==> src/rtl/cpu_ce_pkg.sv <==
// Shared types and helpers for the CPU/bus clock-enable generator.
package cpu_ce_pkg;

  // Widest period field the clamp helper accepts.
  localparam int unsigned MAX_DIV_W = 16;

  typedef enum logic [1:0] {
    RUN,
    DRAIN,
    QUIET
  } ce_state_t;

  // Periods of 0 or 1 cannot hold both phases; force a minimum of 2.
  function automatic logic [MAX_DIV_W-1:0] clamp_period(input logic [MAX_DIV_W-1:0] field);
    return (field < MAX_DIV_W'(2)) ? MAX_DIV_W'(2) : field;
  endfunction

endpackage

==> src/rtl/ce_divider.sv <==
// Phase counter with p/n enable pulses, reloadable period, hold and stall gating.
module ce_divider
  import cpu_ce_pkg::*;
#(
  parameter int unsigned DIV_W = 6
) (
  input  logic             clk_sys,
  input  logic             rst_n,
  input  logic [DIV_W-1:0] period,
  input  logic             load,
  input  logic             hold,
  input  logic             stall,
  output logic             ce_p,
  output logic             ce_n,
  output logic             wrap_c
);

  logic [DIV_W-1:0] ph;
  logic [DIV_W-1:0] cur_per;
  logic [DIV_W-1:0] per_in;
  logic [DIV_W-1:0] per_eff;
  logic [DIV_W-1:0] half;
  logic             loaded;
  logic             en;

  // Until the first reload the live period input stands in for cur_per.
  assign per_in  = DIV_W'(clamp_period(MAX_DIV_W'(period)));
  assign per_eff = loaded ? cur_per : per_in;
  assign half    = per_eff >> 1;
  assign wrap_c  = (ph == per_eff - DIV_W'(1));

  // Phase count, period reload at the T-state boundary, and pulse generation.
  always_ff @(posedge clk_sys or negedge rst_n) begin
    if (!rst_n) begin
      ph      <= '0;
      cur_per <= '0;
      loaded  <= 1'b0;
      en      <= 1'b0;
      ce_p    <= 1'b0;
      ce_n    <= 1'b0;
    end else if (hold) begin
      ph   <= '0;
      en   <= 1'b0;
      ce_p <= 1'b0;
      ce_n <= 1'b0;
      if (load) begin
        cur_per <= per_in;
        loaded  <= 1'b1;
      end
    end else begin
      ce_p <= (ph == '0) & ~stall;
      ce_n <= (ph == half) & en;
      if (ph == '0) en <= ~stall;
      if (wrap_c) begin
        ph      <= '0;
        cur_per <= per_in;
        loaded  <= 1'b1;
      end else begin
        ph <= ph + DIV_W'(1);
      end
    end
  end

endmodule

==> src/rtl/cpu_ce_gen.sv <==
// CPU T-state and bus enable generator with programmable speed modes and glitch-free switching.
module cpu_ce_gen
  import cpu_ce_pkg::*;
#(
  parameter int unsigned NUM_MODES = 4,
  parameter int unsigned DIV_W     = 6,
  parameter int unsigned GAP       = 32,
  parameter int unsigned BUS_DIV   = 16,
  parameter int unsigned MW        = (NUM_MODES > 1) ? $clog2(NUM_MODES) : 1
) (
  input  logic                       clk_sys,
  input  logic                       rst_n,
  input  logic [NUM_MODES*DIV_W-1:0] periods,
  input  logic [MW-1:0]              mode_sel,
  input  logic                       stall,
  output logic                       ce_p,
  output logic                       ce_n,
  output logic                       ce_bus_p,
  output logic                       ce_bus_n,
  output logic [MW-1:0]              mode_active,
  output logic                       switching
);

  localparam int unsigned GAP_W = (GAP > 1) ? $clog2(GAP) : 1;

  ce_state_t        state;
  ce_state_t        state_nxt;
  logic [GAP_W-1:0] gap;
  logic [GAP_W-1:0] gap_nxt;
  logic [MW-1:0]    mode_nxt;
  logic [MW-1:0]    per_mode_c;
  logic             sel_valid_c;
  logic             hold_c;
  logic             load_c;
  logic             cpu_wrap_c;
  logic             bus_wrap_unused;
  logic [DIV_W-1:0] cpu_period_c;

  // Select the period field of mode idx; out-of-range indices read zero.
  function automatic logic [DIV_W-1:0] field_of(input logic [NUM_MODES*DIV_W-1:0] flds,
                                                input logic [MW-1:0]              idx);
    field_of = '0;
    for (int unsigned k = 0; k < NUM_MODES; k++) begin
      if (idx == MW'(k)) field_of = flds[k*DIV_W +: DIV_W];
    end
  endfunction

  assign sel_valid_c  = (32'(mode_sel) < NUM_MODES);
  // At QUIET exit the divider loads the incoming mode's period; otherwise the active one.
  assign per_mode_c   = ((state == QUIET) && sel_valid_c) ? mode_sel : mode_active;
  assign cpu_period_c = field_of(periods, per_mode_c);

  // Mode-switch sequencing: finish the T-state in flight, stay silent for GAP cycles, then adopt mode_sel.
  always_comb begin
    state_nxt = state;
    gap_nxt   = gap;
    mode_nxt  = mode_active;
    hold_c    = 1'b0;
    load_c    = 1'b0;
    unique case (state)
      RUN: begin
        if (sel_valid_c && (mode_sel != mode_active)) state_nxt = DRAIN;
      end
      DRAIN: begin
        if (cpu_wrap_c) begin
          state_nxt = QUIET;
          gap_nxt   = GAP_W'(GAP - 1);
        end
      end
      QUIET: begin
        hold_c = 1'b1;
        if (gap == '0) begin
          state_nxt = RUN;
          load_c    = 1'b1;
          if (sel_valid_c) mode_nxt = mode_sel;
        end else begin
          gap_nxt = gap - GAP_W'(1);
        end
      end
      default: state_nxt = RUN;
    endcase
  end

  // FSM state, gap counter and registered status outputs.
  always_ff @(posedge clk_sys or negedge rst_n) begin
    if (!rst_n) begin
      state       <= RUN;
      gap         <= '0;
      mode_active <= '0;
      switching   <= 1'b0;
    end else begin
      state       <= state_nxt;
      gap         <= gap_nxt;
      mode_active <= mode_nxt;
      switching   <= (state_nxt != RUN);
    end
  end

  ce_divider #(
    .DIV_W(DIV_W)
  ) u_cpu_div (
    .clk_sys(clk_sys),
    .rst_n  (rst_n),
    .period (cpu_period_c),
    .load   (load_c),
    .hold   (hold_c),
    .stall  (stall),
    .ce_p   (ce_p),
    .ce_n   (ce_n),
    .wrap_c (cpu_wrap_c)
  );

  ce_divider #(
    .DIV_W(DIV_W)
  ) u_bus_div (
    .clk_sys(clk_sys),
    .rst_n  (rst_n),
    .period (DIV_W'(BUS_DIV)),
    .load   (1'b0),
    .hold   (1'b0),
    .stall  (1'b0),
    .ce_p   (ce_bus_p),
    .ce_n   (ce_bus_n),
    .wrap_c (bus_wrap_unused)
  );

endmodule
==> config.mk <==
export PLATFORM = ihp-sg13g2
export DESIGN_NAME = cpu_ce_gen
export DESIGN_NICKNAME = d
export VERILOG_FILES = /design/src/rtl/cpu_ce_pkg.sv /design/src/rtl/ce_divider.sv /design/src/rtl/cpu_ce_gen.sv
export SDC_FILE = /design/constraint.sdc
export NUM_CORES = 1
export LEC_CHECK = 0
export BUFFER_PORTS_ARGS = -buffer_cell sg13g2_buf_1
export CAP_MARGIN = 20
export CORE_MARGIN = 20
export CORE_UTILIZATION = 29
export DETAILED_ROUTE_END_ITERATION = 7
export PLACE_DENSITY_LB_ADDON = 0.12
export SKIP_LAST_GASP = 1
export SLEW_MARGIN = 10
export SYNTH_ARGS = -nofsm -noshare
export SYNTH_HDL_FRONTEND = slang
export SYNTH_SLANG_ARGS = --single-unit
==> constraint.sdc <==
create_clock -name clk_sys -period 1.85 [get_ports clk_sys]
set_input_delay 0.2775 -clock clk_sys [delete_from_list [all_inputs] [get_ports clk_sys]]
set_output_delay 0.2775 -clock clk_sys [all_outputs]
set_load 0.005 [all_outputs]
==> flow_metrics.py, run 1 <==
metrics = {
    "routing": {
        "vias_per_cell": 5.49,
        "detailed_route_wl_um": 7330,
        "routedWlPerCell_um": 22.8,
        "remaining_drc_errors": 0,
        "drtPass1Iterations": 4,
        "antenna_violating_nets_post_route": 0,
        "vias": 1768,
        "first_drt_iteration_drcs": 72,
    },
    "power_and_ir_drop": {
        "ir_worst_vdd_mv": 4.04,
        "cellPowerDensity_mw_per_mm2": 544,
        "post_layout_power_w": 0.00255,
        "static_power_due_to_leakage_nw": 503,
    },
    "synthesis": {
        "post_synth_instance_area_mm2": 0.00373,
        "postSynthNetCount": 234,
        "yosysSeqAreaShare": 0.459,
        "synth.avg_cell_area_um2": 18.2,
        "postSynthCellCount": 205,
        "ys_types": 33,
        "ys.warnings.count": 1,
        "yosys_register_bits": 35,
    },
    "timing": {
        "finalSetupViolCount": 20,
        "drv_fanout": 0,
        "final_hold_viol_count": 0,
        "period_minus_slack_ns": 2.09,
        "worst_slew_margin_rel": 0.906,
        "final_min_period_over_clock_period": 1.13,
        "fin_worst_skew_ns": 0.00419,
        "max_slew_violation_count": 0,
        "grt_setup_unrepaired": "true",
        "layout_setup_ws_ns": -0.240,
        "finalHoldWorstSlack_ns": 0.215,
        "worst_pin_slew_ns": 0.235,
        "achievable_frequency_mhz": 478,
    },
    "floorplan": {
        "placeableCoreArea_mm2": 0.0124,
        "effective_utilization_at_floorplan": 0.301,
        "ios": 36,
        "die_width_um": 153,
        "die_h_um": 153,
        "design.die.area_mm2": 0.0235,
        "tap_cells": 0,
        "placement_rows": 29,
    },
    "clock_network": {
        "cts-buffers-inserted": 9,
        "cts_sinks": 35,
        "clk-insertion-delay-late_ns": 0.22,
        "cts.path.max_buffers": 2,
        "clk_pin_slew_worst_paths_ns": 0.04,
        "holdBufCountCts": 0,
        "cts-htree-levels": 3,
        "clk_root_buffer_cell": "buf_4",
        "tritoncts_clock_tree": "built",
    },
    "final_layout": {
        "final_cell_area_mm2": 0.00469,
        "layout-drive-gt1-share": 0.118,
        "num_antenna_cells": 0,
        "stdcell_count": 322,
        "most_frequent_cells_in_the_layout": "buf_1 (102), dfrbpq_1 (34), nor2_1 (17)",
        "area_growth_pct": 25.7,
        "final_common_cell": "buf_1",
        "nNetsFinal": 348,
    },
    "worst_setup_path": {
        "slowest_stage": "mux4_1",
        "reg2reg_slack_ns": -0.24,
        "path_common_cell": "buf_1",
        "critical_path.endpoint_type": "register",
        "worst_path_largest_cell_delay_ns": 0.30,
        "cp_cell_sequence": "nor2b_2 > mux2_2 > mux4_1 > buf_1 > nor4_2 > o21ai_1 > or4_1 > nand3b_1 > nand3_1 > buf_1 > a21oi_2 > buf_8 > mux2_1",
        "cp.arrival_ns": 2.20,
        "required_ns": 1.96,
        "setup.worst_path.start_class": "register",
        "critical_path_class": "register to register",
        "crit_path_max_fanout": 7,
    },
    "placement": {
        "placement.io_buffers": 35,
        "post-dp-hpwl_um": 5800,
        "dp_slack_ns": -0.301,
        "placedCellCount": 288,
        "gpl.final_weighted_congestion": 0.471,
        "post_dp_cell_area_mm2": 0.00432,
    },
    "job": {
        "max-cap-violations": 0,
    },
    "outcome": {
        "failed_checks": "setup timing",
        "status": "complete, but fails checks",
    },
    "global_routing": {
        "grt_max_degree": 9,
        "grt_antenna_before_repair": 0,
        "grt_pass1_vias": 1936,
        "first_pass_grt_wire_length_um": 12200,
        "grt.total_usage": 0.0461,
        "grt_overflow_total": 0,
    },
    "min_path": {
        "timing.hold.worst.class": "input port to register",
    },
}
Yosys cell counts:
cell	count	area share
dfrbpq_1	35	0.46
nor2_1	24	0.047
xnor2_1	14	0.054
mux2_1	12	0.058
nand2_1	12	0.023
o21ai_1	12	0.029
a21oi_1	9	0.022
inv_1	9	0.013
and2_1	8	0.019
mux4_1	7	0.071
nor4_1	7	0.020
nand3_1	6	0.015
nor3_1	6	0.015
xor2_1	6	0.023
a21o_1	4	0.014
nor2b_1	4	0.0097
or2_2	4	0.012
a22oi_1	3	0.0087
nand2b_1	3	0.0073
a221oi_1	2	0.0078
buf_4	2	0.0078
buf_8	2	0.013
nand3b_1	2	0.0068
nand4_1	2	0.0058
or4_1	2	0.0078
a21oi_2	1	0.0039
and3_1	1	0.0034
and4_1	1	0.0039
buf_1	1	0.0019
mux2_2	1	0.0053
nor2b_2	1	0.0034
nor4_2	1	0.0058
or2_1	1	0.0024
power by group:
group | total [W] | switching, W | internal [W]
logic | 0.000803 | 0.000379 | 0.000424
registers | 0.00137 | 0.000111 | 0.00126
clock network | 0.000373 | 0.000186 | 0.000186
total | 0.00255 | 0.000675 | 0.00187
timing repair:
item | in CTS | in global routing
resized for setup | 7 | 11
setup buffers | 21 | 7
endpoints found under the setup margin | 20 | 23
pin swaps | 2 | 13
worst paths after layout:
check | startpoint | end | depth (start not counted)
setup reg to reg | state[1] | u_cpu_div.cur_per[4] | 13
min in group asynchronous | rst_n | u_bus_div.ph[0] | 1
setup / recovery | state[1] | u_cpu_div.cur_per[4] | 13
max in group asynchronous | rst_n | u_cpu_div.cur_per[4] | 3
hold reg to reg | u_bus_div.en | u_bus_div.ce_n | 1
hold / removal | stall | u_cpu_div.ce_p | 2
registers in the layout (all words and copies together) (netlist names):
name               cells
u_bus_div.ce_p         1
u_bus_div.ph           6
gap                    5
mode_active            2
switching              1
u_cpu_div.ce_p         1
u_cpu_div.cur_per      6
u_cpu_div.ce_n         1
u_cpu_div.loaded       1
state                  2
u_cpu_div.ph           6
u_cpu_div.en           1
u_bus_div.en           1
u_bus_div.ce_n         1
cell type report:
cell class,instances,area [µm²]
sequential,35,1720
multi-input combinational,156,1940
fill,806,7730
timing repair buffer,108,824
clock inverter,5,27.2
clock buffer,9,131
inverter,9,49.0
kinds of logic after synthesis:
family / Yosys count / synth area share
AO/OA/AOI/OAI: 31 / 0.0850
XOR/XNOR: 20 / 0.0778
buffers and inverters: 14 / 0.0355
flip-flops: 35 / 0.459
multiplexers: 20 / 0.135
AND/OR/NAND/NOR: 85 / 0.207
metal layers:
metal / up-vias / GRT usage / wire length [µm]
Metal2: 751 / 0.124 / 4300
Metal3: 23 / 0.0665 / 2920
Metal1: 994 / - / -
Metal5: - / 0 / 0
Metal4: 0 / 0.000777 / 97
critical path, delay by kind of cell, from the launching register on:
family	cells	cell delay, ns
buffers and inverters	3	0.31
AOI/OAI and AO/OA	2	0.18
muxes	3	0.64
and+or+nand+nor	5	0.67
DFF	1	0.19
stage by stage:
stage                      util  TNS (ns)
after floorplan               -     -1.70
after global placement    0.348     -4.10
after detailed placement  0.348     -4.97
after global routing      0.378     -6.45
after CTS                 0.375     -4.17
final                     0.378     -3.69
Note: power is estimated with default switching activity, not from simulation.
==> run 2: changes to the inputs <==
- CORE_ASPECT_RATIO: default -> 0.7
- TNS_END_PERCENT: default -> 30
==> flow_metrics.py, run 2 (synthesis gave the netlist of run 1 again) <==
metrics = {
    "placement": {
        "placement.io_buffers": 35,
        "gpl.final_weighted_congestion": 0.459,
        "post-dp-hpwl_um": 5850,
        "dp_slack_ns": -0.263,
    },
    "min_path": {
        "timing.hold.worst.class": "input port to register",
    },
    "floorplan": {
        "design.die.area_mm2": 0.0237,
        "die_h_um": 135,
        "placement_rows": 24,
        "placeableCoreArea_mm2": 0.0123,
        "die_width_um": 176,
        "effective_utilization_at_floorplan": 0.304,
        "ios": 36,
        "tap_cells": 0,
    },
    "worst_setup_path": {
        "required_ns": 1.96,
        "critical_path.endpoint_type": "register",
        "setup.worst_path.start_class": "register",
        "cp.arrival_ns": 2.22,
        "crit_path_max_fanout": 7,
        "critical_path_class": "register to register",
    },
    "clock_network": {
        "tritoncts_clock_tree": "built",
        "clk_pin_slew_worst_paths_ns": 0.04,
        "cts_sinks": 35,
        "cts.path.max_buffers": 2,
        "holdBufCountCts": 0,
        "clk_root_buffer_cell": "buf_4",
        "cts-htree-levels": 3,
        "cts-buffers-inserted": 9,
        "clk-insertion-delay-late_ns": 0.23,
    },
    "global_routing": {
        "first_pass_grt_wire_length_um": 11900,
        "grt_antenna_before_repair": 0,
        "grt_max_degree": 9,
        "grt.total_usage": 0.0455,
        "grt_overflow_total": 0,
        "grt_pass1_vias": 1892,
    },
    "routing": {
        "vias": 1742,
        "metal3_length_um": 3300,
        "remaining_drc_errors": 0,
        "antenna_violating_nets_post_route": 0,
        "detailed_route_wl_um": 7270,
        "vias_per_cell": 5.60,
        "detail_route.wirelength.metal2_um": 3950,
        "first_drt_iteration_drcs": 87,
        "route.metal4.wl_um": 24,
        "drtPass1Iterations": 4,
        "routedWlPerCell_um": 23.4,
    },
    "final_layout": {
        "largest_registers": "u_bus_div.ph x6, u_cpu_div.cur_per x6, u_cpu_div.ph x6",
        "area_growth_pct": 23.5,
        "num_antenna_cells": 0,
        "layout-drive-gt1-share": 0.0997,
        "final_common_cell": "buf_1",
        "most_frequent_cells_in_the_layout": "buf_1 (88), dfrbpq_1 (35), nor2_1 (23)",
        "nNetsFinal": 337,
    },
    "timing": {
        "max_slew_violation_count": 0,
        "finalHoldWorstSlack_ns": 0.188,
        "final_min_period_over_clock_period": 1.14,
        "achievable_frequency_mhz": 474,
        "fin_worst_skew_ns": 0.00544,
        "worst_pin_slew_ns": 0.228,
        "period_minus_slack_ns": 2.11,
        "finalSetupViolCount": 20,
        "grt_setup_unrepaired": "true",
        "worst_slew_margin_rel": 0.909,
        "final_hold_viol_count": 0,
        "drv_fanout": 0,
        "layout_setup_ws_ns": -0.260,
    },
    "job": {
        "max-cap-violations": 0,
    },
    "outcome": {
        "status": "complete, but fails checks",
        "failed_checks": "setup timing",
    },
    "power_and_ir_drop": {
        "cellPowerDensity_mw_per_mm2": 546,
        "static_power_due_to_leakage_nw": 499,
        "ir_worst_vdd_mv": 13.7,
    },
}
run 2: layout make-up:
class / instances / area (µm²)
fillers: 797 / 7670
multi-input cells: 156 / 1900
flip-flops and latches: 35 / 1710
repair buffers: 97 / 784
clock buffers: 9 / 131
inverters: 9 / 49.0
clock inverters: 5 / 27.2
run 2: metal layers:
metal | part of all wire | GRT usage
Metal4 | 0.0033 | 0
Metal5 | 0 | 0
Metal2 | 0.54 | 0.112
Metal3 | 0.45 | 0.0753
run 2: timing repair:
action	CTS	global route
pin swaps	9	9
gates resized for setup	4	5
endpoints found under the setup margin	20	20
setup buffers	6	7
run 2: worst max-delay path, cell delays in order (launching register included):
cell and delay [ns]:
dfrbpq_1 0.19, nor2b_2 0.14, mux2_2 0.25, mux4_1 0.28
buf_1 0.10, or4_1 0.09, a21oi_2 0.08, buf_1 0.08
a221oi_1 0.13, nand3b_1 0.10, nand3_1 0.13, buf_1 0.10
a21oi_2 0.07, buf_8 0.10, mux2_1 0.15
run 2: report_power, final:
group	internal, W	total, W	switching, W
Sequential	0.00126	0.00137	0.000111
Clock	0.000186	0.000376	0.000189
Combinational	0.000404	0.000768	0.000364
run 2: final timing paths:
kind,start,to,slack [ns],cells after the start
setup / recovery,state[1],u_cpu_div.cur_per[0],-0.26,14
hold / removal,stall,u_cpu_div.ce_p,0.19,2
setup reg to reg,state[1],u_cpu_div.cur_per[0],-0.26,14
hold reg to reg,u_bus_div.en,u_bus_div.ce_n,0.29,1
max in group asynchronous,rst_n,u_cpu_div.ph[3],1.08,3
min in group asynchronous,rst_n,gap[1],0.38,1
run 2: through the flow:
step | cells | area (µm²) | power (W) | TNS [ns] | utilization
after floorplan | 205 | 3730 | 0.00190 | -1.69 | -
after global placement | 284 | 4300 | 0.00214 | -3.44 | 0.350
after detailed placement | 284 | 4300 | 0.00214 | -3.81 | 0.350
after CTS | 304 | 4530 | 0.00253 | -3.99 | 0.369
after global routing | 311 | 4610 | 0.00268 | -7.82 | 0.375
final | 311 | 4610 | 0.00252 | -4.15 | 0.375
==> run 3: changes to the inputs <==
- clock period: 1.85 -> 2.7 ns (I/O delays scaled with it)
==> flow_metrics.py, run 3 (synthesis gave the netlist of run 1 again) <==
metrics = {
    "clock_network": {
        "post_cts.repair.setup_buffers": 0,
        "tritoncts_clock_tree": "built",
        "holdBufCountCts": 0,
        "cts-htree-levels": 3,
        "post_cts_resized": 0,
        "cts-buffers-inserted": 9,
        "cts_sinks": 35,
        "clk_pin_slew_worst_paths_ns": 0.04,
        "clk_root_buffer_cell": "buf_4",
        "clk-insertion-delay-late_ns": 0.23,
        "cts.path.max_buffers": 2,
    },
    "placement": {
        "placement.io_buffers": 35,
        "post-dp-hpwl_um": 5480,
        "gpl.final_weighted_congestion": 0.459,
        "placedCellCount": 241,
    },
    "floorplan": {
        "placeableCoreArea_mm2": 0.0123,
        "design.die.area_mm2": 0.0237,
        "die_width_um": 176,
        "effective_utilization_at_floorplan": 0.304,
        "ios": 36,
        "placement_rows": 24,
        "tap_cells": 0,
        "die_h_um": 135,
    },
    "final_layout": {
        "largest_registers": "u_bus_div.ph x6, u_cpu_div.cur_per x6, u_cpu_div.ph x6",
        "nNetsFinal": 281,
        "final_common_cell": "buf_1",
        "num-fill-cells": 819,
        "multiInputGateArea_mm2": 0.00189,
        "area.sequential_mm2": 0.00171,
        "area_growth_pct": 9.97,
        "stdcell_count": 255,
        "most_frequent_cells_in_the_layout": "buf_1 (41), dfrbpq_1 (35), nor2_1 (24)",
        "layout-drive-gt1-share": 0.0667,
        "num_antenna_cells": 0,
    },
    "worst_setup_path": {
        "crit_path_max_fanout": 7,
        "critical_path.endpoint_type": "register",
        "setup.worst_path.start_class": "register",
        "critical_path_class": "register to register",
        "required_ns": 2.81,
        "cp.arrival_ns": 2.50,
    },
    "global_routing": {
        "grt_overflow_total": 0,
        "grt_antenna_before_repair": 0,
        "grt_pass1_vias": 1795,
        "grtUsagemetal4": 0,
        "grt_max_degree": 9,
        "busiest_layer": "Metal2",
        "grt.total_usage": 0.0429,
        "first_pass_grt_wire_length_um": 11300,
        "globalRoutemetal3Util": 0.0765,
        "global_route.usage.metal2": 0.0977,
    },
    "timing": {
        "worst_slew_margin_rel": 0.886,
        "grt_setup_unrepaired": "false",
        "fin_setup_tns_ns": 0,
        "finalSetupViolCount": 0,
        "worst_pin_slew_ns": 0.285,
        "max_slew_violation_count": 0,
        "fin_worst_skew_ns": 0.00363,
        "achievable_frequency_mhz": 418,
        "period_minus_slack_ns": 2.39,
        "drv_fanout": 0,
        "final_hold_viol_count": 0,
        "final_min_period_over_clock_period": 0.886,
    },
    "routing": {
        "vias": 1591,
        "routedWlPerCell_um": 27.1,
        "route.metal4.wl_um": 45,
        "antenna_violating_nets_post_route": 0,
        "detailed_route_wl_um": 6900,
        "metal3_length_um": 3310,
        "first_drt_iteration_drcs": 124,
        "remaining_drc_errors": 0,
        "drtPass1Iterations": 4,
        "detail_route.wirelength.metal2_um": 3550,
        "vias_per_cell": 6.24,
    },
    "power_and_ir_drop": {
        "ir_worst_vdd_mv": 3.27,
        "static_power_due_to_leakage_nw": 524,
        "post_layout_power_w": 0.00165,
        "cellPowerDensity_mw_per_mm2": 403,
    },
    "outcome": {
        "status": "finished, final reports clean",
    },
    "job": {
        "max-cap-violations": 0,
    },
    "min_path": {
        "timing.hold.worst.class": "register to register",
    },
}
[run 3: worst max-delay path, stage by stage, from the launching register on]
cell and delay [ns]:
dfrbpq_1 0.23, nor2b_2 0.14, mux2_1 0.32, mux4_1 0.38
nor4_2 0.21, o21ai_1 0.12, or4_1 0.22, nand3b_1 0.05
nand3_1 0.14, a21oi_2 0.24, mux2_1 0.21
[run 3: layout make-up]
class                           instances  area share
Multi-Input combinational cell        156       0.459
Sequential cell                        35       0.418
Clock buffer                            9      0.0318
Inverter                                9      0.0119
Clock inverter                          5     0.00663
Timing Repair Buffer                   41      0.0725
[run 3: final timing paths]
kind / slack [ns] / cells after the start / end / start
min in group asynchronous: 0.53 / 1 / gap[1] / rst_n
max reg2reg: 0.31 / 10 / u_cpu_div.cur_per[0] / state[0]
min reg2reg: 0.29 / 1 / u_bus_div.ce_n / u_bus_div.en
min: 0.29 / 1 / u_bus_div.ce_n / u_bus_div.en
max in group asynchronous: 1.64 / 3 / u_cpu_div.cur_per[0] / rst_n
max: 0.31 / 10 / u_cpu_div.cur_per[0] / state[0]
[run 3: where the power goes]
| part | switching, W | internal, W |
|---|---|---|
| Combinational | 0.000225 | 0.000227 |
| Sequential | 0.0000809 | 0.000865 |
| Clock | 0.000129 | 0.000128 |
| Total | 0.000435 | 0.00122 |
[run 3: per-layer routing]
| metal | vias to the layer above | part of all wire |
|---|---|---|
| Metal1 | 857 | - |
| Metal3 | 14 | 0.48 |
| Metal4 | 0 | 0.0065 |
| Metal2 | 720 | 0.51 |
| Metal5 | - | 0 |
[run 3: stage by stage]
stage          hold slack [ns]  setup WS [ns]   util  area (µm²)
2_1_floorplan            0.263          0.650      -        3730
3_3_place_gp             0.282          0.235  0.321        3950
3_5_place_dp             0.282          0.198  0.321        3950
4_1_cts                  0.294          0.276  0.334        4100
5_1_grt                  0.287         0.0683  0.334        4100
6_report                 0.287          0.307  0.334        4100
